[config.mk]
export PLATFORM = ihp-sg13g2
export DESIGN_NAME = id_ex_stage_flat
export DESIGN_NICKNAME = d
export VERILOG_FILES = /design/src/rtl/id_ex_stage_pkg.sv /design/src/rtl/id_ex_stage_if.sv /design/src/rtl/id_ex_stage_hazard_detect.sv /design/src/rtl/id_ex_stage.sv /design/src/flat_wrapper.sv
export SDC_FILE = /design/constraint.sdc
export NUM_CORES = 1
export LEC_CHECK = 0
export BUFFER_PORTS_ARGS = -buffer_cell sg13g2_buf_2
export CAP_MARGIN = 20
export CORE_ASPECT_RATIO = 1.25
export CORE_MARGIN = 20
export CORE_UTILIZATION = 45
export DETAILED_ROUTE_END_ITERATION = 8
export HOLD_SLACK_MARGIN = 0.06
export PLACE_DENSITY = 0.8
export SLEW_MARGIN = 20
export SYNTH_ARGS = -nofsm -noshare
export SYNTH_HDL_FRONTEND = slang
export SYNTH_SLANG_ARGS = --single-unit
[constraint.sdc]
create_clock -name clk -period 1.3 [get_ports clk]
set_input_delay 0.065 -clock clk [delete_from_list [all_inputs] [get_ports clk]]
set_output_delay 0.065 -clock clk [all_outputs]
set_load 0.005 [all_outputs]
[src/rtl/id_ex_stage_pkg.sv]
`default_nettype none
// +------------------------------------------------------------------+
// | id_ex_stage_pkg : bundle widths, bit indices, FSM codes, helpers |
// | Revision: 1.0                                                    |
// +------------------------------------------------------------------+
package id_ex_stage_pkg;
  localparam int WB_W  = 2;
  localparam int MEM_W = 3;
  localparam int EX_W  = 4;
  localparam int CNT_W = 16;

  localparam int WB_REGWRITE_BIT  = 1;
  localparam int WB_MEMTOREG_BIT  = 0;
  localparam int MEM_BRANCH_BIT   = 2;
  localparam int MEM_READ_BIT     = 1;
  localparam int MEM_WRITE_BIT    = 0;
  localparam int EX_REGDST_BIT    = 3;
  localparam int EX_ALUOP1_BIT    = 2;
  localparam int EX_ALUOP0_BIT    = 1;
  localparam int EX_ALUSRC_BIT    = 0;

  localparam logic [0:0] ST_BUBBLE = 1'b0;
  localparam logic [0:0] ST_LOADED = 1'b1;

  function automatic logic [CNT_W-1:0] sat_inc(input logic [CNT_W-1:0] v);
    return (&v) ? v : v + 16'd1;
  endfunction
endpackage
`default_nettype wire

[src/rtl/id_ex_stage_if.sv]
`default_nettype none
// +------------------------------------------------------------------+
// | id_ex_stage_if : ID-side inputs and EX-side outputs of ID/EX reg |
// | Revision: 1.0                                                    |
// +------------------------------------------------------------------+
interface id_ex_stage_if #(
  parameter int DATA_W = 32,
  parameter int REG_W  = 5
);
  logic [id_ex_stage_pkg::WB_W-1:0]  WB_in,  WB_out;
  logic [id_ex_stage_pkg::MEM_W-1:0] MEM_in, MEM_out;
  logic [id_ex_stage_pkg::EX_W-1:0]  EX_in,  EX_out;
  logic [DATA_W-1:0] PCPlus4_in, ReadData1_in, ReadData2_in, SignExt_in;
  logic [DATA_W-1:0] PCPlus4_out, ReadData1_out, ReadData2_out, SignExt_out;
  logic [REG_W-1:0]  Rs_in, Rt_in, Rd_in, Rs_out, Rt_out, Rd_out;
  logic              Flush;
  logic              Valid_out;
  logic              Stall;
  logic [id_ex_stage_pkg::CNT_W-1:0] BubbleCount;

  modport master (
    output WB_in, MEM_in, EX_in, PCPlus4_in, ReadData1_in, ReadData2_in,
           SignExt_in, Rs_in, Rt_in, Rd_in, Flush,
    input  WB_out, MEM_out, EX_out, PCPlus4_out, ReadData1_out, ReadData2_out,
           SignExt_out, Rs_out, Rt_out, Rd_out, Valid_out, Stall, BubbleCount
  );

  modport slave (
    input  WB_in, MEM_in, EX_in, PCPlus4_in, ReadData1_in, ReadData2_in,
           SignExt_in, Rs_in, Rt_in, Rd_in, Flush,
    output WB_out, MEM_out, EX_out, PCPlus4_out, ReadData1_out, ReadData2_out,
           SignExt_out, Rs_out, Rt_out, Rd_out, Valid_out, Stall, BubbleCount
  );
endinterface
`default_nettype wire

[src/rtl/id_ex_stage_hazard_detect.sv]
`default_nettype none
// +------------------------------------------------------------------+
// | hazard_detect : load-use comparison between EX load and ID srcs  |
// | Revision: 1.0                                                    |
// +------------------------------------------------------------------+
module hazard_detect #(
  parameter int REG_W = 5
) (
  input  logic             mem_read_ex,
  input  logic [REG_W-1:0] rt_ex,
  input  logic [REG_W-1:0] rs_id,
  input  logic [REG_W-1:0] rt_id,
  output logic             stall
);
  // $0 is hardwired zero, so a load targeting it never creates a dependency
  assign stall = mem_read_ex && (rt_ex != '0) && ((rt_ex == rs_id) || (rt_ex == rt_id));
endmodule
`default_nettype wire

[src/rtl/id_ex_stage.sv]
`default_nettype none
// +------------------------------------------------------------------+
// | id_ex_stage : ID/EX pipeline register with bubble insertion.     |
// | Load-use stall detection enabled by macro LOAD_USE_STALL_EN.     |
// | Revision: 1.0                                                    |
// +------------------------------------------------------------------+
module id_ex_stage
  import id_ex_stage_pkg::*;
#(
  parameter int DATA_W = 32,
  parameter int REG_W  = 5
) (
  input  logic          clk,
  input  logic          rst,
  id_ex_stage_if.slave  bus
);
  logic [WB_W-1:0]   r_wb;
  logic [MEM_W-1:0]  r_mem;
  logic [EX_W-1:0]   r_ex;
  logic [DATA_W-1:0] r_pc, r_rd1, r_rd2, r_se;
  logic [REG_W-1:0]  r_rs, r_rt, r_rd;
  logic [0:0]        r_state;
  logic [0:0]        w_next_state;
  logic              w_valid;
  logic [CNT_W-1:0]  r_bubble_cnt;
  logic              w_stall;
  logic              w_bubble;

`ifdef LOAD_USE_STALL_EN
  hazard_detect #(.REG_W(REG_W)) u_hazard (
    .mem_read_ex (r_mem[MEM_READ_BIT]),
    .rt_ex       (r_rt),
    .rs_id       (bus.Rs_in),
    .rt_id       (bus.Rt_in),
    .stall       (w_stall)
  );
`else
  assign w_stall = 1'b0;
`endif

  // Flush and stall together still produce a single bubble
  assign w_bubble = bus.Flush | w_stall;

  always_ff @(posedge clk) begin
    if (rst) begin
      r_state      <= ST_BUBBLE;
      r_wb         <= '0;
      r_mem        <= '0;
      r_ex         <= '0;
      r_pc         <= '0;
      r_rd1        <= '0;
      r_rd2        <= '0;
      r_se         <= '0;
      r_rs         <= '0;
      r_rt         <= '0;
      r_rd         <= '0;
      r_bubble_cnt <= '0;
    end else begin
      r_state      <= w_next_state;
      r_wb         <= w_bubble ? '0 : bus.WB_in;
      r_mem        <= w_bubble ? '0 : bus.MEM_in;
      r_ex         <= w_bubble ? '0 : bus.EX_in;
      r_pc         <= bus.PCPlus4_in;
      r_rd1        <= bus.ReadData1_in;
      r_rd2        <= bus.ReadData2_in;
      r_se         <= bus.SignExt_in;
      r_rs         <= bus.Rs_in;
      r_rt         <= bus.Rt_in;
      r_rd         <= bus.Rd_in;
      r_bubble_cnt <= w_bubble ? sat_inc(r_bubble_cnt) : r_bubble_cnt;
    end
  end

  always_comb begin
    w_next_state = ST_LOADED;
    if (w_bubble) w_next_state = ST_BUBBLE;
  end

  always_comb begin
    w_valid = 1'b0;
    if (r_state == ST_LOADED) w_valid = 1'b1;
  end

  assign bus.WB_out        = r_wb;
  assign bus.MEM_out       = r_mem;
  assign bus.EX_out        = r_ex;
  assign bus.PCPlus4_out   = r_pc;
  assign bus.ReadData1_out = r_rd1;
  assign bus.ReadData2_out = r_rd2;
  assign bus.SignExt_out   = r_se;
  assign bus.Rs_out        = r_rs;
  assign bus.Rt_out        = r_rt;
  assign bus.Rd_out        = r_rd;
  assign bus.Valid_out     = w_valid;
  assign bus.Stall         = w_stall;
  assign bus.BubbleCount   = r_bubble_cnt;
endmodule
`default_nettype wire

[src/flat_wrapper.sv]
// flat-port wrapper written by rule: the top's interface ports become plain ports
module id_ex_stage_flat import id_ex_stage_pkg::*;
#(
  parameter int DATA_W = 32,
  parameter int REG_W  = 5
)
  (clk, rst, bus_WB_in, bus_MEM_in, bus_EX_in, bus_PCPlus4_in, bus_ReadData1_in, bus_ReadData2_in, bus_SignExt_in, bus_Rs_in, bus_Rt_in, bus_Rd_in, bus_Flush, bus_WB_out, bus_MEM_out, bus_EX_out, bus_PCPlus4_out, bus_ReadData1_out, bus_ReadData2_out, bus_SignExt_out, bus_Rs_out, bus_Rt_out, bus_Rd_out, bus_Valid_out, bus_Stall, bus_BubbleCount);
  id_ex_stage_if #(.DATA_W(DATA_W), .REG_W(REG_W)) bus_i ();
  input  logic clk;
  input  logic rst;
  input wire logic [$bits(bus_i.WB_in)-1:0] bus_WB_in;
  input wire logic [$bits(bus_i.MEM_in)-1:0] bus_MEM_in;
  input wire logic [$bits(bus_i.EX_in)-1:0] bus_EX_in;
  input wire logic [$bits(bus_i.PCPlus4_in)-1:0] bus_PCPlus4_in;
  input wire logic [$bits(bus_i.ReadData1_in)-1:0] bus_ReadData1_in;
  input wire logic [$bits(bus_i.ReadData2_in)-1:0] bus_ReadData2_in;
  input wire logic [$bits(bus_i.SignExt_in)-1:0] bus_SignExt_in;
  input wire logic [$bits(bus_i.Rs_in)-1:0] bus_Rs_in;
  input wire logic [$bits(bus_i.Rt_in)-1:0] bus_Rt_in;
  input wire logic [$bits(bus_i.Rd_in)-1:0] bus_Rd_in;
  input wire logic [$bits(bus_i.Flush)-1:0] bus_Flush;
  output wire logic [$bits(bus_i.WB_out)-1:0] bus_WB_out;
  output wire logic [$bits(bus_i.MEM_out)-1:0] bus_MEM_out;
  output wire logic [$bits(bus_i.EX_out)-1:0] bus_EX_out;
  output wire logic [$bits(bus_i.PCPlus4_out)-1:0] bus_PCPlus4_out;
  output wire logic [$bits(bus_i.ReadData1_out)-1:0] bus_ReadData1_out;
  output wire logic [$bits(bus_i.ReadData2_out)-1:0] bus_ReadData2_out;
  output wire logic [$bits(bus_i.SignExt_out)-1:0] bus_SignExt_out;
  output wire logic [$bits(bus_i.Rs_out)-1:0] bus_Rs_out;
  output wire logic [$bits(bus_i.Rt_out)-1:0] bus_Rt_out;
  output wire logic [$bits(bus_i.Rd_out)-1:0] bus_Rd_out;
  output wire logic [$bits(bus_i.Valid_out)-1:0] bus_Valid_out;
  output wire logic [$bits(bus_i.Stall)-1:0] bus_Stall;
  output wire logic [$bits(bus_i.BubbleCount)-1:0] bus_BubbleCount;
  assign bus_i.WB_in = bus_WB_in;
  assign bus_i.MEM_in = bus_MEM_in;
  assign bus_i.EX_in = bus_EX_in;
  assign bus_i.PCPlus4_in = bus_PCPlus4_in;
  assign bus_i.ReadData1_in = bus_ReadData1_in;
  assign bus_i.ReadData2_in = bus_ReadData2_in;
  assign bus_i.SignExt_in = bus_SignExt_in;
  assign bus_i.Rs_in = bus_Rs_in;
  assign bus_i.Rt_in = bus_Rt_in;
  assign bus_i.Rd_in = bus_Rd_in;
  assign bus_i.Flush = bus_Flush;
  assign bus_WB_out = bus_i.WB_out;
  assign bus_MEM_out = bus_i.MEM_out;
  assign bus_EX_out = bus_i.EX_out;
  assign bus_PCPlus4_out = bus_i.PCPlus4_out;
  assign bus_ReadData1_out = bus_i.ReadData1_out;
  assign bus_ReadData2_out = bus_i.ReadData2_out;
  assign bus_SignExt_out = bus_i.SignExt_out;
  assign bus_Rs_out = bus_i.Rs_out;
  assign bus_Rt_out = bus_i.Rt_out;
  assign bus_Rd_out = bus_i.Rd_out;
  assign bus_Valid_out = bus_i.Valid_out;
  assign bus_Stall = bus_i.Stall;
  assign bus_BubbleCount = bus_i.BubbleCount;
  id_ex_stage #(.DATA_W(DATA_W), .REG_W(REG_W)) u_core (.clk(clk), .rst(rst), .bus(bus_i));
endmodule
Word level (Yosys, flattened, before mapping)

Index checks and enable logic that the tools add are counted.

Output and inout bits: 170
Flip-flop bits (word level): 169
Word-level logic and storage cells: 19

Muxes and demuxes: 2
Reductions and logical operators: 3
Bitwise gates (word level): 1
Add/subtract/negate cells: 1

Operators with widths:

| operator                                       | number |
|---|---|
| adder 16 x 1 -> 16 bit (second input constant) | 1 |
| AND reduction 16 bit                           | 1 |
| 2-to-1 mux 1 bit                               | 2 |
| AND reduction 2 bit                            | 1 |
| OR reduction 2 bit                             | 1 |
| NOT 1 bit                                      | 1 |

Logic depth before layout (Yosys ltp)

Gate-level depths: netlist (run 1).

Word-level depth: 3
Mapped depth: 5
Mapped depth without buffers: 4

Worst setup path after synthesis (run 1)

No wires, ideal clock.

Path kind: reg-to-reg
From: reg u_core.r_bubble_cnt[7], in the netlist u_core.bus.BubbleCount[7]
To: reg u_core.r_bubble_cnt[10], in the netlist u_core.bus.BubbleCount[10]
Buffers on the path: 1
Clock period less this slack: 0.996 ns
Stages on the path, launching flop included: 6
Setup slack: 0.304 ns
Arrival time: 0.858 ns
Required time: 1.162 ns
Cells stage by stage: dfrbpq_1 > nand3_1 > nor4_2 > buf_8 > nor2_2 > a221oi_1

Cells in the longest elaborated chain, start to end: 3

RTL lines:

| element                                                        | RTL line          | source |
|---|---|---|
| start: declaration                                             | id_ex_stage.sv:25 | `logic [CNT_W-1:0] r_bubble_cnt;` |
| start signal: assignment                                       | id_ex_stage.sv:70 | `r_bubble_cnt <= w_bubble ? sat_inc(r_bubble_cnt) : r_bubble_cnt;` |
| branches (longest 3 deep; another with adder 16 x 1 -> 16 bit) | -                 |  |

Several ways; the timed one is not identified.
A chain may end at the register's enable or synchronous reset.

Worst setup path in the final report (run 1)

From: reg u_core.r_bubble_cnt[7], in the netlist u_core.bus.BubbleCount[7]
To: reg u_core.r_bubble_cnt[1], in the netlist u_core.bus.BubbleCount[1]

Cells in the longest elaborated chain, start to end: 3

RTL lines:

| element                       | RTL line              | source |
|---|---|---|
| AND reduction 16 bit          | id_ex_stage_pkg.sv:26 | `return (&v) ? v : v + 16'd1;` |
| NOT 1 bit (no line)           | -                     |  |
| AND reduction 2 bit (no line) | -                     |  |

Every way passes these cells.

==> impl_metrics.xml, run 1 <==
<?xml version="1.0" encoding="UTF-8"?>
<metrics>
  <group name="die">
    <metric name="die_height" unit="um">211.5</metric>
    <metric name="num_rows" unit="">44</metric>
    <metric name="core" unit="um^2">22750</metric>
    <metric name="starting_utilization_of_the_core_area" unit="">0.4656</metric>
    <metric name="number_of_well_tap_cells_placed" unit="">0</metric>
    <metric name="pin_count" unit="">325</metric>
    <metric name="die_area" unit="um^2">37490</metric>
    <metric name="fp.dieW" unit="um">177.2</metric>
  </group>
  <group name="synthesis">
    <metric name="syn_inst" unit="">418</metric>
    <metric name="synthFlopType" unit="">dfrbpq_1</metric>
    <metric name="postSynthRegisterBits" unit="">169</metric>
    <metric name="yosys_warnings" unit="">1</metric>
    <metric name="cell_area_synth" unit="um^2">10590</metric>
    <metric name="cell_type_with_the_largest_total_area_after_synthesis" unit="">dfrbpq_1</metric>
    <metric name="syn_avg_cell_area" unit="um^2">25.34</metric>
    <metric name="most_used_standard_cells_in_the_synthesized_netlist" unit="">169 x dfrbpq_1, 147 x nor2b_1, 17 x buf_1</metric>
    <metric name="yosysUniqueCellTypes" unit="">27</metric>
    <metric name="synth_sequential_area_ratio" unit="">0.7816</metric>
    <metric name="netlist.area_leader.share" unit="">0.7816</metric>
    <metric name="yosys-top-cells-area" unit="">dfrbpq_1 78%, nor2b_1 13%, a21oi_1 1.2%, buf_1 1.2%, and2_1 1.0%</metric>
    <metric name="synth_most_common_cell" unit="">dfrbpq_1</metric>
  </group>
  <group name="worst_setup_path">
    <metric name="data_arrival_time_of_the_critical_path" unit="ns">1.33</metric>
    <metric name="worst-r2r-cell-count" unit="">5</metric>
    <metric name="cell_with_the_largest_stage_delay_on_the_worst_path" unit="">dfrbpq_1</metric>
    <metric name="timing.critical_path.cells" unit="">nand3_1, nor4_2, buf_2, a21oi_1, nor3_1</metric>
    <metric name="crit_required" unit="ns">1.52</metric>
    <metric name="timing.critical_path.fanout_max" unit="">7</metric>
    <metric name="timing.critical_path.slowest_cell_delay" unit="ns">0.24</metric>
    <metric name="critPathCaptureType" unit="">register</metric>
    <metric name="criticalPathCategory" unit="">register to register</metric>
    <metric name="critPathLaunchType" unit="">register</metric>
  </group>
  <group name="placed_design">
    <metric name="routability_driven_placement_congestion_ratio" unit="">0.6042</metric>
    <metric name="portBuffers" unit="">323</metric>
    <metric name="dp_hpwl" unit="mm">20.93</metric>
    <metric name="post-place-cells" unit="">919</metric>
  </group>
  <group name="sta">
    <metric name="final_critical_path_time_including_i_o_delays_and_setup" unit="ns">1.109</metric>
    <metric name="timing.final.max_slew_violations" unit="">0</metric>
    <metric name="maxSlewHeadroom" unit="">0.9237</metric>
    <metric name="timing.final.setup_violations" unit="">0</metric>
    <metric name="max_clock_freq" unit="GHz">0.9019</metric>
    <metric name="timing.setup.tns" unit="ns">0</metric>
    <metric name="fanout_violations" unit="">1</metric>
    <metric name="fin_crit_sh" unit="">0.8529</metric>
    <metric name="timing_hold_violations_final" unit="">0</metric>
    <metric name="setup_repair_after_global_routing_missed_its_margin" unit="">false</metric>
    <metric name="tightestPinTransition" unit="ns">0.1914</metric>
    <metric name="final.setup_skew" unit="ns">0.01220</metric>
  </group>
  <group name="global_routing">
    <metric name="grt_antenna_before_repair" unit="">0</metric>
    <metric name="grt_overflow_total" unit="">0</metric>
    <metric name="number_of_global_route_vias_before_repair" unit="">5727</metric>
    <metric name="grt.total_usage" unit="">0.1234</metric>
    <metric name="grt_pass1_wl" unit="mm">49.61</metric>
    <metric name="maximum_number_of_pins_on_one_net_before_global_route_repair" unit="">17</metric>
  </group>
  <group name="route">
    <metric name="ant_nets" unit="">0</metric>
    <metric name="via_per_inst" unit="">4.833</metric>
    <metric name="drt_first_iter_violations" unit="">317</metric>
    <metric name="router_iterations_before_antenna_repair" unit="">4</metric>
    <metric name="post-route-drc-count" unit="">0</metric>
    <metric name="routedWlPerCell" unit="um">30.54</metric>
    <metric name="routed_wirelength" unit="mm">34.79</metric>
    <metric name="detailroute.via_count" unit="">5505</metric>
  </group>
  <group name="clock_tree">
    <metric name="cts-buffers-inserted" unit="">49</metric>
    <metric name="h_tree_depth" unit="">5</metric>
    <metric name="clk_tree_root_cell" unit="">buf_8</metric>
    <metric name="tritoncts_clock_tree" unit="">done</metric>
    <metric name="clock_tree.buffer_depth" unit="">3</metric>
    <metric name="clock_transition_time_at_the_flip_flop_clock_pins_of_the_worst_setup_and_hold_paths" unit="ns">0.03</metric>
    <metric name="clock_latency" unit="ns">0.37</metric>
    <metric name="clkSinkCount" unit="">169</metric>
    <metric name="post-cts-setup-buffer-count" unit="">0</metric>
  </group>
  <group name="power_and_ir_drop">
    <metric name="leakagePower" unit="nW">452.9</metric>
    <metric name="power-per-cell-area" unit="nW/um^2">723.0</metric>
    <metric name="vdd_drop_max" unit="mV">5.448</metric>
  </group>
  <group name="run">
    <metric name="cap_viol_max_count" unit="">0</metric>
  </group>
  <group name="status">
    <metric name="violated_checks" unit="">fanout limit</metric>
    <metric name="status" unit="">finished with violations</metric>
  </group>
  <group name="layout">
    <metric name="area_growth" unit="%">79.21</metric>
    <metric name="drive_above_1_share" unit="">0.3354</metric>
    <metric name="final_cell_count_no_fill" unit="">1139</metric>
    <metric name="layout.core_utilization" unit="">0.8343</metric>
    <metric name="final_nets" unit="">1287</metric>
    <metric name="antenna-diode-count" unit="">0</metric>
  </group>
  <group name="hold_path">
    <metric name="hold_path.class" unit="">input pin to register</metric>
    <metric name="hold_path_depth" unit="">3</metric>
  </group>
</metrics>
## stage by stage
stage                     hold slack [ns]  power [W]  cell area, um^2  worst slack, ns
after floorplan                    0.1515   0.007574            11810           0.3042
after global placement             0.2157   0.007946            14780           0.2274
after detailed placement           0.2158   0.007964            14780           0.1802
after CTS                          0.2017    0.01360            18980           0.1642
after global routing               0.1948    0.01406            18980          0.04416
final                              0.2215    0.01372            18980           0.1913
## layout make-up
type | instances | area [um^2]
sequential | 169 | 8279
timing repair buffer | 516 | 5808
fill | 669 | 3770
multi-input combinational | 220 | 2076
clock buffer | 49 | 1504
tie | 170 | 1234
clock inverter | 9 | 48.99
inverter | 6 | 32.66
## placed cells by master, fill, tap and decap left out, types with 2 or more instances in the layout
master / n
and4_2: 2
dfrbpq_1: 169
buf_1: 27
a21oi_1: 14
inv_1: 15
nand2_1: 5
and2_1: 12
nor2_1: 5
nand3_1: 4
and4_1: 4
buf_16: 16
nor2b_1: 147
or3_2: 2
mux2_1: 2
dlygate4sd3_1: 162
nand4_1: 3
nor3_1: 7
tiehi: 169
buf_2: 327
o21ai_1: 6
buf_8: 33
## worst max-delay path: cells and delay by family (launching register included)
family,cells,cell delay (ns)
and+or+nand+nor,3,0.49
buffers and inverters,1,0.15
DFF,1,0.24
AOI/OAI and AO/OA,1,0.09
## repair_timing
action | CTS | global route
hold endpoints to repair | 162 | 0
hold buffers | 162 | 0
gates resized for setup | 0 | 1
endpoints found under the setup margin | 0 | 1
## flip-flops by register name, indices dropped and copies added (netlist names)
register                  count
u_core.bus.ReadData1_out     32
u_core.bus.Rd_out             5
u_core.bus.EX_out             4
u_core.bus.PCPlus4_out       32
u_core.r_state                1
u_core.bus.Rs_out             5
u_core.bus.WB_out             2
u_core.bus.MEM_out            3
u_core.bus.BubbleCount       16
u_core.bus.Rt_out             5
u_core.bus.ReadData2_out     32
u_core.bus.SignExt_out       32
## power by group
part	total (W)	switching [W]	internal [W]
Sequential	0.00732	0.0000520	0.00727
Combinational	0.000972	0.000368	0.000604
Clock	0.00543	0.00176	0.00367
## cell families (layout without fill, tap and decap cells)
family,count (synthesis),after routing,synth area share
buffers and inverters,27,580,0.02107
muxes,2,2,0.003426
and+or+nand+nor,197,197,0.1740
other,2,170,0.001370
AOI/OAI and AO/OA,21,21,0.01850
DFF,169,169,0.7816
## layer usage
| layer | routed length, um | part of all wire | vias to the layer above | track usage |
|---|---|---|---|---|
| Metal5 | 57 | 0.0016 | - | 0.0006629 |
| Metal2 | 19770 | 0.57 | 2593 | 0.3386 |
| Metal3 | 13750 | 0.40 | 163 | 0.1678 |
| Metal4 | 1210 | 0.035 | 5 | 0.006588 |
| Metal1 | - | - | 2744 | - |
## worst paths after layout
kind / end / from / slack (ns)
worst min-delay path: u_core.bus.EX_out[2] / bus_EX_in[2] / 0.22
worst max register to register: u_core.bus.BubbleCount[1] / u_core.bus.BubbleCount[7] / 0.19
worst max-delay path: u_core.bus.BubbleCount[1] / u_core.bus.BubbleCount[7] / 0.19
worst min register to register: u_core.bus.BubbleCount[15] / u_core.bus.BubbleCount[15] / 0.33
(Power assumes the default switching activity.)
==> inputs of run 2 (changes only) <==
- CTS_CLUSTER_DIAMETER: unset -> 100
- PLACE_DENSITY: 0.8 -> 0.78
==> run 2 against run 1 <==
  * The run still ends with fanout limit unresolved
  * Register-to-register slack worse by 0.13 ns
  * Non-clock buffer count is 22 higher
  * Largest power group unchanged
  * Critical path depth shrank 1
  * Clock skew down 0.0018 ns
  * Cell count is 1.9% higher
  * Power up 0.43%
  * Clock-buffer cell count unchanged
  * Core utilization is 1.5 points higher
  * Worst hold slack worse by 0.12 ns
==> impl_metrics.xml, run 2 (synthesis results as in run 1) <==
<?xml version="1.0" encoding="UTF-8"?>
<metrics>
  <group name="worst_setup_path">
    <metric name="data_arrival_time_of_the_critical_path" unit="ns">1.48</metric>
    <metric name="r2r_end" unit="">u_core.bus.BubbleCount[8]</metric>
    <metric name="worst_setup_path_endpoint" unit="">u_core.bus.BubbleCount[8]</metric>
    <metric name="critical_path.reg2reg.startpoint" unit="">u_core.bus.BubbleCount[3]</metric>
    <metric name="critPathLaunchType" unit="">register</metric>
    <metric name="worst-r2r-cell-count" unit="">4</metric>
    <metric name="criticalPathCategory" unit="">register to register</metric>
    <metric name="worst_setup_sp" unit="">u_core.bus.BubbleCount[3]</metric>
    <metric name="regToRegSetupSlack" unit="ns">0.06</metric>
    <metric name="timing.critical_path.fanout_max" unit="">7</metric>
    <metric name="crit_required" unit="ns">1.54</metric>
    <metric name="critPathCaptureType" unit="">register</metric>
  </group>
  <group name="clock_tree">
    <metric name="h_tree_depth" unit="">5</metric>
    <metric name="tritoncts_clock_tree" unit="">done</metric>
    <metric name="clkSinkCount" unit="">169</metric>
    <metric name="clock_latency" unit="ns">0.37</metric>
    <metric name="cts-buffers-inserted" unit="">49</metric>
    <metric name="clock_transition_time_at_the_flip_flop_clock_pins_of_the_worst_setup_and_hold_paths" unit="ns">0.03</metric>
    <metric name="cts_resized" unit="">0</metric>
    <metric name="clk_tree_root_cell" unit="">buf_8</metric>
    <metric name="clock_tree.buffer_depth" unit="">3</metric>
  </group>
  <group name="hold_path">
    <metric name="hold_path.class" unit="">input pin to register</metric>
  </group>
  <group name="route">
    <metric name="post-route-drc-count" unit="">0</metric>
    <metric name="drt_first_iter_violations" unit="">327</metric>
    <metric name="metal4_wirelength" unit="mm">1.362</metric>
    <metric name="metal3_wirelength" unit="mm">14.42</metric>
    <metric name="router_iterations_before_antenna_repair" unit="">4</metric>
    <metric name="routedWlPerCell" unit="um">31.51</metric>
    <metric name="via_per_inst" unit="">4.869</metric>
    <metric name="routed_wirelength" unit="mm">36.59</metric>
    <metric name="detailroute.via_count" unit="">5653</metric>
    <metric name="wirelength_metal2" unit="mm">20.80</metric>
    <metric name="ant_nets" unit="">0</metric>
  </group>
  <group name="placed_design">
    <metric name="dp_hpwl" unit="mm">20.86</metric>
    <metric name="routability_driven_placement_congestion_ratio" unit="">0.6086</metric>
    <metric name="portBuffers" unit="">323</metric>
    <metric name="placed_area" unit="um^2">14800</metric>
  </group>
  <group name="sta">
    <metric name="tightestPinTransition" unit="ns">0.2228</metric>
    <metric name="timing_hold_violations_final" unit="">0</metric>
    <metric name="fanout_violations" unit="">1</metric>
    <metric name="timing.final.setup_violations" unit="">0</metric>
    <metric name="max_clock_freq" unit="GHz">0.8051</metric>
    <metric name="final_critical_path_time_including_i_o_delays_and_setup" unit="ns">1.242</metric>
    <metric name="final.setup_skew" unit="ns">0.01040</metric>
    <metric name="fin_crit_sh" unit="">0.9555</metric>
    <metric name="timing.final.max_slew_violations" unit="">0</metric>
    <metric name="maxSlewHeadroom" unit="">0.9111</metric>
  </group>
  <group name="layout">
    <metric name="area_growth" unit="%">82.39</metric>
    <metric name="layout.cells.most_common_list" unit="">326 x buf_2, 180 x dlygate4sd3_1, 169 x dfrbpq_1, 169 x tiehi, 147 x nor2b_1</metric>
    <metric name="layout.area.seq" unit="um^2">8279</metric>
    <metric name="drive_above_1_share" unit="">0.3290</metric>
    <metric name="multi_input_area" unit="um^2">2076</metric>
    <metric name="final_nets" unit="">1309</metric>
    <metric name="layout.core_utilization" unit="">0.8491</metric>
    <metric name="design_area" unit="um^2">19320</metric>
    <metric name="antenna-diode-count" unit="">0</metric>
    <metric name="n_fill_cell" unit="">621</metric>
    <metric name="mostFrequentLayoutCell" unit="">buf_2</metric>
  </group>
  <group name="die">
    <metric name="num_rows" unit="">44</metric>
    <metric name="die_area" unit="um^2">37490</metric>
    <metric name="pin_count" unit="">325</metric>
    <metric name="starting_utilization_of_the_core_area" unit="">0.4656</metric>
    <metric name="die_height" unit="um">211.5</metric>
    <metric name="core" unit="um^2">22750</metric>
    <metric name="number_of_well_tap_cells_placed" unit="">0</metric>
    <metric name="fp.dieW" unit="um">177.2</metric>
  </group>
  <group name="status">
    <metric name="violated_checks" unit="">fanout limit</metric>
    <metric name="status" unit="">finished with violations</metric>
  </group>
  <group name="global_routing">
    <metric name="number_of_global_route_vias_before_repair" unit="">5943</metric>
    <metric name="maximum_number_of_pins_on_one_net_before_global_route_repair" unit="">17</metric>
    <metric name="grt.total_usage" unit="">0.1284</metric>
    <metric name="grt_pass1_wl" unit="mm">51.51</metric>
    <metric name="grt_overflow_total" unit="">0</metric>
    <metric name="grt_antenna_before_repair" unit="">0</metric>
  </group>
  <group name="run">
    <metric name="cap_viol_max_count" unit="">0</metric>
  </group>
  <group name="power_and_ir_drop">
    <metric name="vdd_drop_max" unit="mV">7.036</metric>
    <metric name="power-per-cell-area" unit="nW/um^2">713.4</metric>
    <metric name="leakagePower" unit="nW">446.1</metric>
  </group>
</metrics>
[run 2: cell types whose count changed in the layout (fill, tap and decap cells not counted)]
| cell | change |
|---|---|
| buf_2 | -1 |
| dlygate4sd3_1 | +18 |
| buf_8 | +1 |
| buf_1 | +4 |
[run 2: how the worst min path moves through the flow]
stage	startpoint	end	slack, ns	depth (start not counted)
2_1_floorplan	bus_EX_in[0]	u_core.bus.EX_out[0]	0.15	1
3_3_place_gp	bus_EX_in[1]	u_core.bus.EX_out[1]	0.21	2
3_5_place_dp	bus_MEM_in[0]	u_core.bus.MEM_out[0]	0.22	2
4_1_cts	rst	u_core.bus.BubbleCount[15]	0.06	4
5_1_grt	rst	u_core.bus.BubbleCount[15]	0.11	4
6_report	rst	u_core.bus.SignExt_out[11]	0.1	3
[run 2: critical path, stage by stage (launching register included)]
cell      delay (ns)
dfrbpq_1        0.28
and4_1          0.26
nand2_1         0.19
nor3_1          0.19
mux2_1          0.21
[run 2: routing by layer]
metal / up-vias / part of all wire / GRT usage
Metal4: 0 / 0.037 / 0.006469
Metal2: 2694 / 0.57 / 0.3517
Metal1: 2785 / - / -
Metal3: 174 / 0.39 / 0.1760
Metal5: - / 0 / 0
[run 2: repair_timing]
item	in CTS	in global routing
setup buffers	0	3
endpoints found under the hold margin	155	0
hold buffers	180	0
endpoints found under the setup margin	0	9
[run 2: area by class of cell]
class,instances,share of cell area
repair buffers,538,0.3181
flip-flops and latches,169,0.4285
clock buffers,49,0.07786
multi-input cells,220,0.1074
tie cells,170,0.06386
inverters,6,0.001690
clock inverters,9,0.002536
[run 2: through the flow]
stage | instances | hold WS, ns | total power (W) | setup WS (ns) | setup TNS (ns)
final | 1161 | 0.09945 | 0.01378 | 0.05784 | 0
after global routing | 1161 | 0.1102 | 0.01409 | -0.01021 | -0.01021
after global placement | 920 | 0.2149 | 0.007951 | 0.1302 | 0
after CTS | 1158 | 0.06038 | 0.01365 | 0.06553 | 0
after floorplan | 586 | 0.1515 | 0.007574 | 0.3042 | 0
after detailed placement | 920 | 0.2168 | 0.007967 | 0.08489 | 0
[run 2: power by group]
group          internal [W]  total (W)  switching, W
sequential          0.00727    0.00732     0.0000505
combinational      0.000635    0.00102      0.000383
clock               0.00367    0.00545       0.00178
total                0.0116     0.0138       0.00221
==> inputs of run 3 (changes only) <==
- CORE_UTILIZATION: 45 -> 46
- PLACE_DENSITY: 0.78 -> 0.8
- SKIP_LAST_GASP: unset -> 1
==> run 3 against run 2 <==
  * The run still ends with fanout limit unresolved
  * Critical path depth is 2 higher
  * Clock power is 0.7% lower
  * Non-clock buffer count is 11 lower
  * Die area is 1.7% lower
  * Clock skew is 0.0015 ns lower
  * Worst setup slack better by 0.067 ns
  * Worst hold slack hardly changed
  * Cell count is 0.95% lower
  * Critical endpoint is now u_core.bus.BubbleCount[10]
  * Largest cell class unchanged
==> impl_metrics.xml, run 3 (synthesis results as in run 1) <==
<?xml version="1.0" encoding="UTF-8"?>
<metrics>
  <group name="route">
    <metric name="via_per_inst" unit="">4.812</metric>
    <metric name="routedWlPerCell" unit="um">30.91</metric>
    <metric name="routed_wirelength" unit="mm">35.54</metric>
    <metric name="drt_first_iter_violations" unit="">360</metric>
    <metric name="detailroute.via_count" unit="">5534</metric>
    <metric name="post-route-drc-count" unit="">0</metric>
    <metric name="ant_nets" unit="">0</metric>
    <metric name="router_iterations_before_antenna_repair" unit="">4</metric>
  </group>
  <group name="worst_setup_path">
    <metric name="data_arrival_time_of_the_critical_path" unit="ns">1.40</metric>
    <metric name="worst_setup_sp" unit="">u_core.bus.BubbleCount[8]</metric>
    <metric name="critical-path-top-delay-family" unit="">simple AND/OR/NAND/NOR gates</metric>
    <metric name="critical_path.reg2reg.startpoint" unit="">u_core.bus.BubbleCount[8]</metric>
    <metric name="timing.critical_path.slowest_cell_delay" unit="ns">0.24</metric>
    <metric name="timing.critical_path.cells" unit="">nand3_1, nor4_2, buf_1, buf_1, nor2_2, a221oi_1</metric>
    <metric name="critPathLaunchType" unit="">register</metric>
    <metric name="timing.critical_path.fanout_max" unit="">6</metric>
    <metric name="criticalPathCategory" unit="">register to register</metric>
    <metric name="critPathCaptureType" unit="">register</metric>
    <metric name="crit_required" unit="ns">1.52</metric>
    <metric name="cp_num_buf_inv" unit="">2</metric>
    <metric name="critical-path-top-cell-by-count" unit="">buf_1</metric>
    <metric name="cell_with_the_largest_stage_delay_on_the_worst_path" unit="">nor4_2</metric>
  </group>
  <group name="power_and_ir_drop">
    <metric name="combinationalPowerShare" unit="">0.072</metric>
    <metric name="seq_power_share" unit="">0.534</metric>
    <metric name="power_frac_clock" unit="">0.394</metric>
    <metric name="p_int" unit="W">0.01155</metric>
    <metric name="total_switching_power" unit="W">0.002169</metric>
    <metric name="power-per-cell-area" unit="nW/um^2">718.6</metric>
    <metric name="leakagePower" unit="nW">431.3</metric>
    <metric name="switching_share_of_power" unit="">0.1581</metric>
    <metric name="vdd_drop_max" unit="mV">14.35</metric>
  </group>
  <group name="sta">
    <metric name="maxSlewHeadroom" unit="">0.9224</metric>
    <metric name="setup_slack" unit="ns">0.1250</metric>
    <metric name="tightestPinTransition" unit="ns">0.1947</metric>
    <metric name="timing_hold_violations_final" unit="">0</metric>
    <metric name="worst_hold_slack" unit="ns">0.09975</metric>
    <metric name="max_clock_freq" unit="GHz">0.8511</metric>
    <metric name="timing.final.max_slew_violations" unit="">0</metric>
    <metric name="final.setup_skew" unit="ns">0.008942</metric>
    <metric name="timing.final.setup_violations" unit="">0</metric>
    <metric name="fin_crit_sh" unit="">0.9038</metric>
    <metric name="final_critical_path_time_including_i_o_delays_and_setup" unit="ns">1.175</metric>
    <metric name="fanout_violations" unit="">1</metric>
  </group>
  <group name="die">
    <metric name="core" unit="um^2">22510</metric>
    <metric name="die_height" unit="um">209.7</metric>
    <metric name="die_area" unit="um^2">36840</metric>
    <metric name="pin_count" unit="">325</metric>
    <metric name="fp.dieW" unit="um">175.7</metric>
    <metric name="number_of_well_tap_cells_placed" unit="">0</metric>
    <metric name="starting_utilization_of_the_core_area" unit="">0.4705</metric>
    <metric name="num_rows" unit="">44</metric>
  </group>
  <group name="global_routing">
    <metric name="grt_antenna_before_repair" unit="">0</metric>
    <metric name="number_of_global_route_vias_before_repair" unit="">5713</metric>
    <metric name="grt.total_usage" unit="">0.1275</metric>
    <metric name="grt_pass1_wl" unit="mm">50.31</metric>
    <metric name="maximum_number_of_pins_on_one_net_before_global_route_repair" unit="">17</metric>
    <metric name="grt_overflow_total" unit="">0</metric>
  </group>
  <group name="clock_tree">
    <metric name="clkSinkCount" unit="">169</metric>
    <metric name="h_tree_depth" unit="">5</metric>
    <metric name="clk_tree_root_cell" unit="">buf_8</metric>
    <metric name="cts_resized" unit="">0</metric>
    <metric name="clock_latency" unit="ns">0.37</metric>
    <metric name="cts-buffers-inserted" unit="">49</metric>
    <metric name="tritoncts_clock_tree" unit="">done</metric>
    <metric name="clock_transition_time_at_the_flip_flop_clock_pins_of_the_worst_setup_and_hold_paths" unit="ns">0.03</metric>
    <metric name="clock_tree.buffer_depth" unit="">3</metric>
  </group>
  <group name="placed_design">
    <metric name="dp_worst_slack" unit="ns">0.08783</metric>
    <metric name="portBuffers" unit="">323</metric>
    <metric name="routability_driven_placement_congestion_ratio" unit="">0.6064</metric>
    <metric name="dp_hpwl" unit="mm">21.45</metric>
  </group>
  <group name="status">
    <metric name="status" unit="">finished with violations</metric>
    <metric name="violated_checks" unit="">fanout limit</metric>
  </group>
  <group name="layout">
    <metric name="area_growth" unit="%">80.22</metric>
    <metric name="antenna-diode-count" unit="">0</metric>
    <metric name="mostFrequentLayoutCell" unit="">buf_2</metric>
    <metric name="layout.core_utilization" unit="">0.8479</metric>
    <metric name="drive_above_1_share" unit="">0.3296</metric>
    <metric name="final_nets" unit="">1298</metric>
    <metric name="layout.cells.most_common_list" unit="">323 x buf_2, 169 x dfrbpq_1, 169 x tiehi</metric>
  </group>
  <group name="run">
    <metric name="cap_viol_max_count" unit="">0</metric>
  </group>
  <group name="hold_path">
    <metric name="hold_path.class" unit="">input pin to register</metric>
    <metric name="min_delay_startpoint" unit="">rst</metric>
  </group>
</metrics>
## run 3: worst register-to-register path, stage delays in order (launching register included)
cell      delay (ns)
dfrbpq_1        0.22
nand3_1         0.17
nor4_2          0.24
buf_1           0.13
buf_1           0.09
nor2_2          0.05
a221oi_1        0.14
## run 3: what timing repair did
item / CTS / global route
setup buffers: 0 / 3
hold endpoints to repair: 155 / 0
setup endpoints to repair: 0 / 7
hold buffers: 164 / 0
## run 3: power groups by stage
stage | registers [W] | clock network [W] | logic, W
floorplan | 0.00737 | 0 | 0.000204
CTS | 0.00731 | 0.00538 | 0.000919
detailed placement | 0.00737 | 0 | 0.000606
global placement | 0.00736 | 0 | 0.000595
finish | 0.00732 | 0.00541 | 0.000987
global route | 0.00733 | 0.00568 | 0.00105
## run 3: worst paths after layout
path / cells past startpoint / end / slack (ns)
max: 6 / u_core.bus.BubbleCount[10] / 0.13
min: 3 / u_core.bus.Rs_out[2] / 0.1
max reg2reg: 6 / u_core.bus.BubbleCount[10] / 0.13
min reg2reg: 2 / u_core.bus.BubbleCount[2] / 0.33
## run 3: routing by layer
metal / global-route usage / part of all wire / up-vias / wire (um)
Metal1: - / - / 2760 / -
Metal2: 0.3481 / 0.56 / 2625 / 19930
Metal3: 0.1750 / 0.40 / 149 / 14300
Metal4: 0.007527 / 0.037 / 0 / 1313
Metal5: 0 / 0 / - / 0
## run 3: per-stage QoR
stage	power (W)	cell area (um^2)	instances	TNS, ns
floorplan	0.007574	11810	586	0
CTS	0.01362	19070	1147	0
finish	0.01372	19090	1150	0
global route	0.01406	19090	1150	-0.0001242
detailed placement	0.007972	14840	925	0
global placement	0.007950	14830	924	0
## run 3: area by class of cell
cell class / count / area, um^2
sequential: 169 / 8279
timing repair buffer: 527 / 5915
fill: 662 / 3424
multi-input combinational: 220 / 2076
clock buffer: 49 / 1504
tie: 170 / 1234
clock inverter: 9 / 48.99
inverter: 6 / 32.66
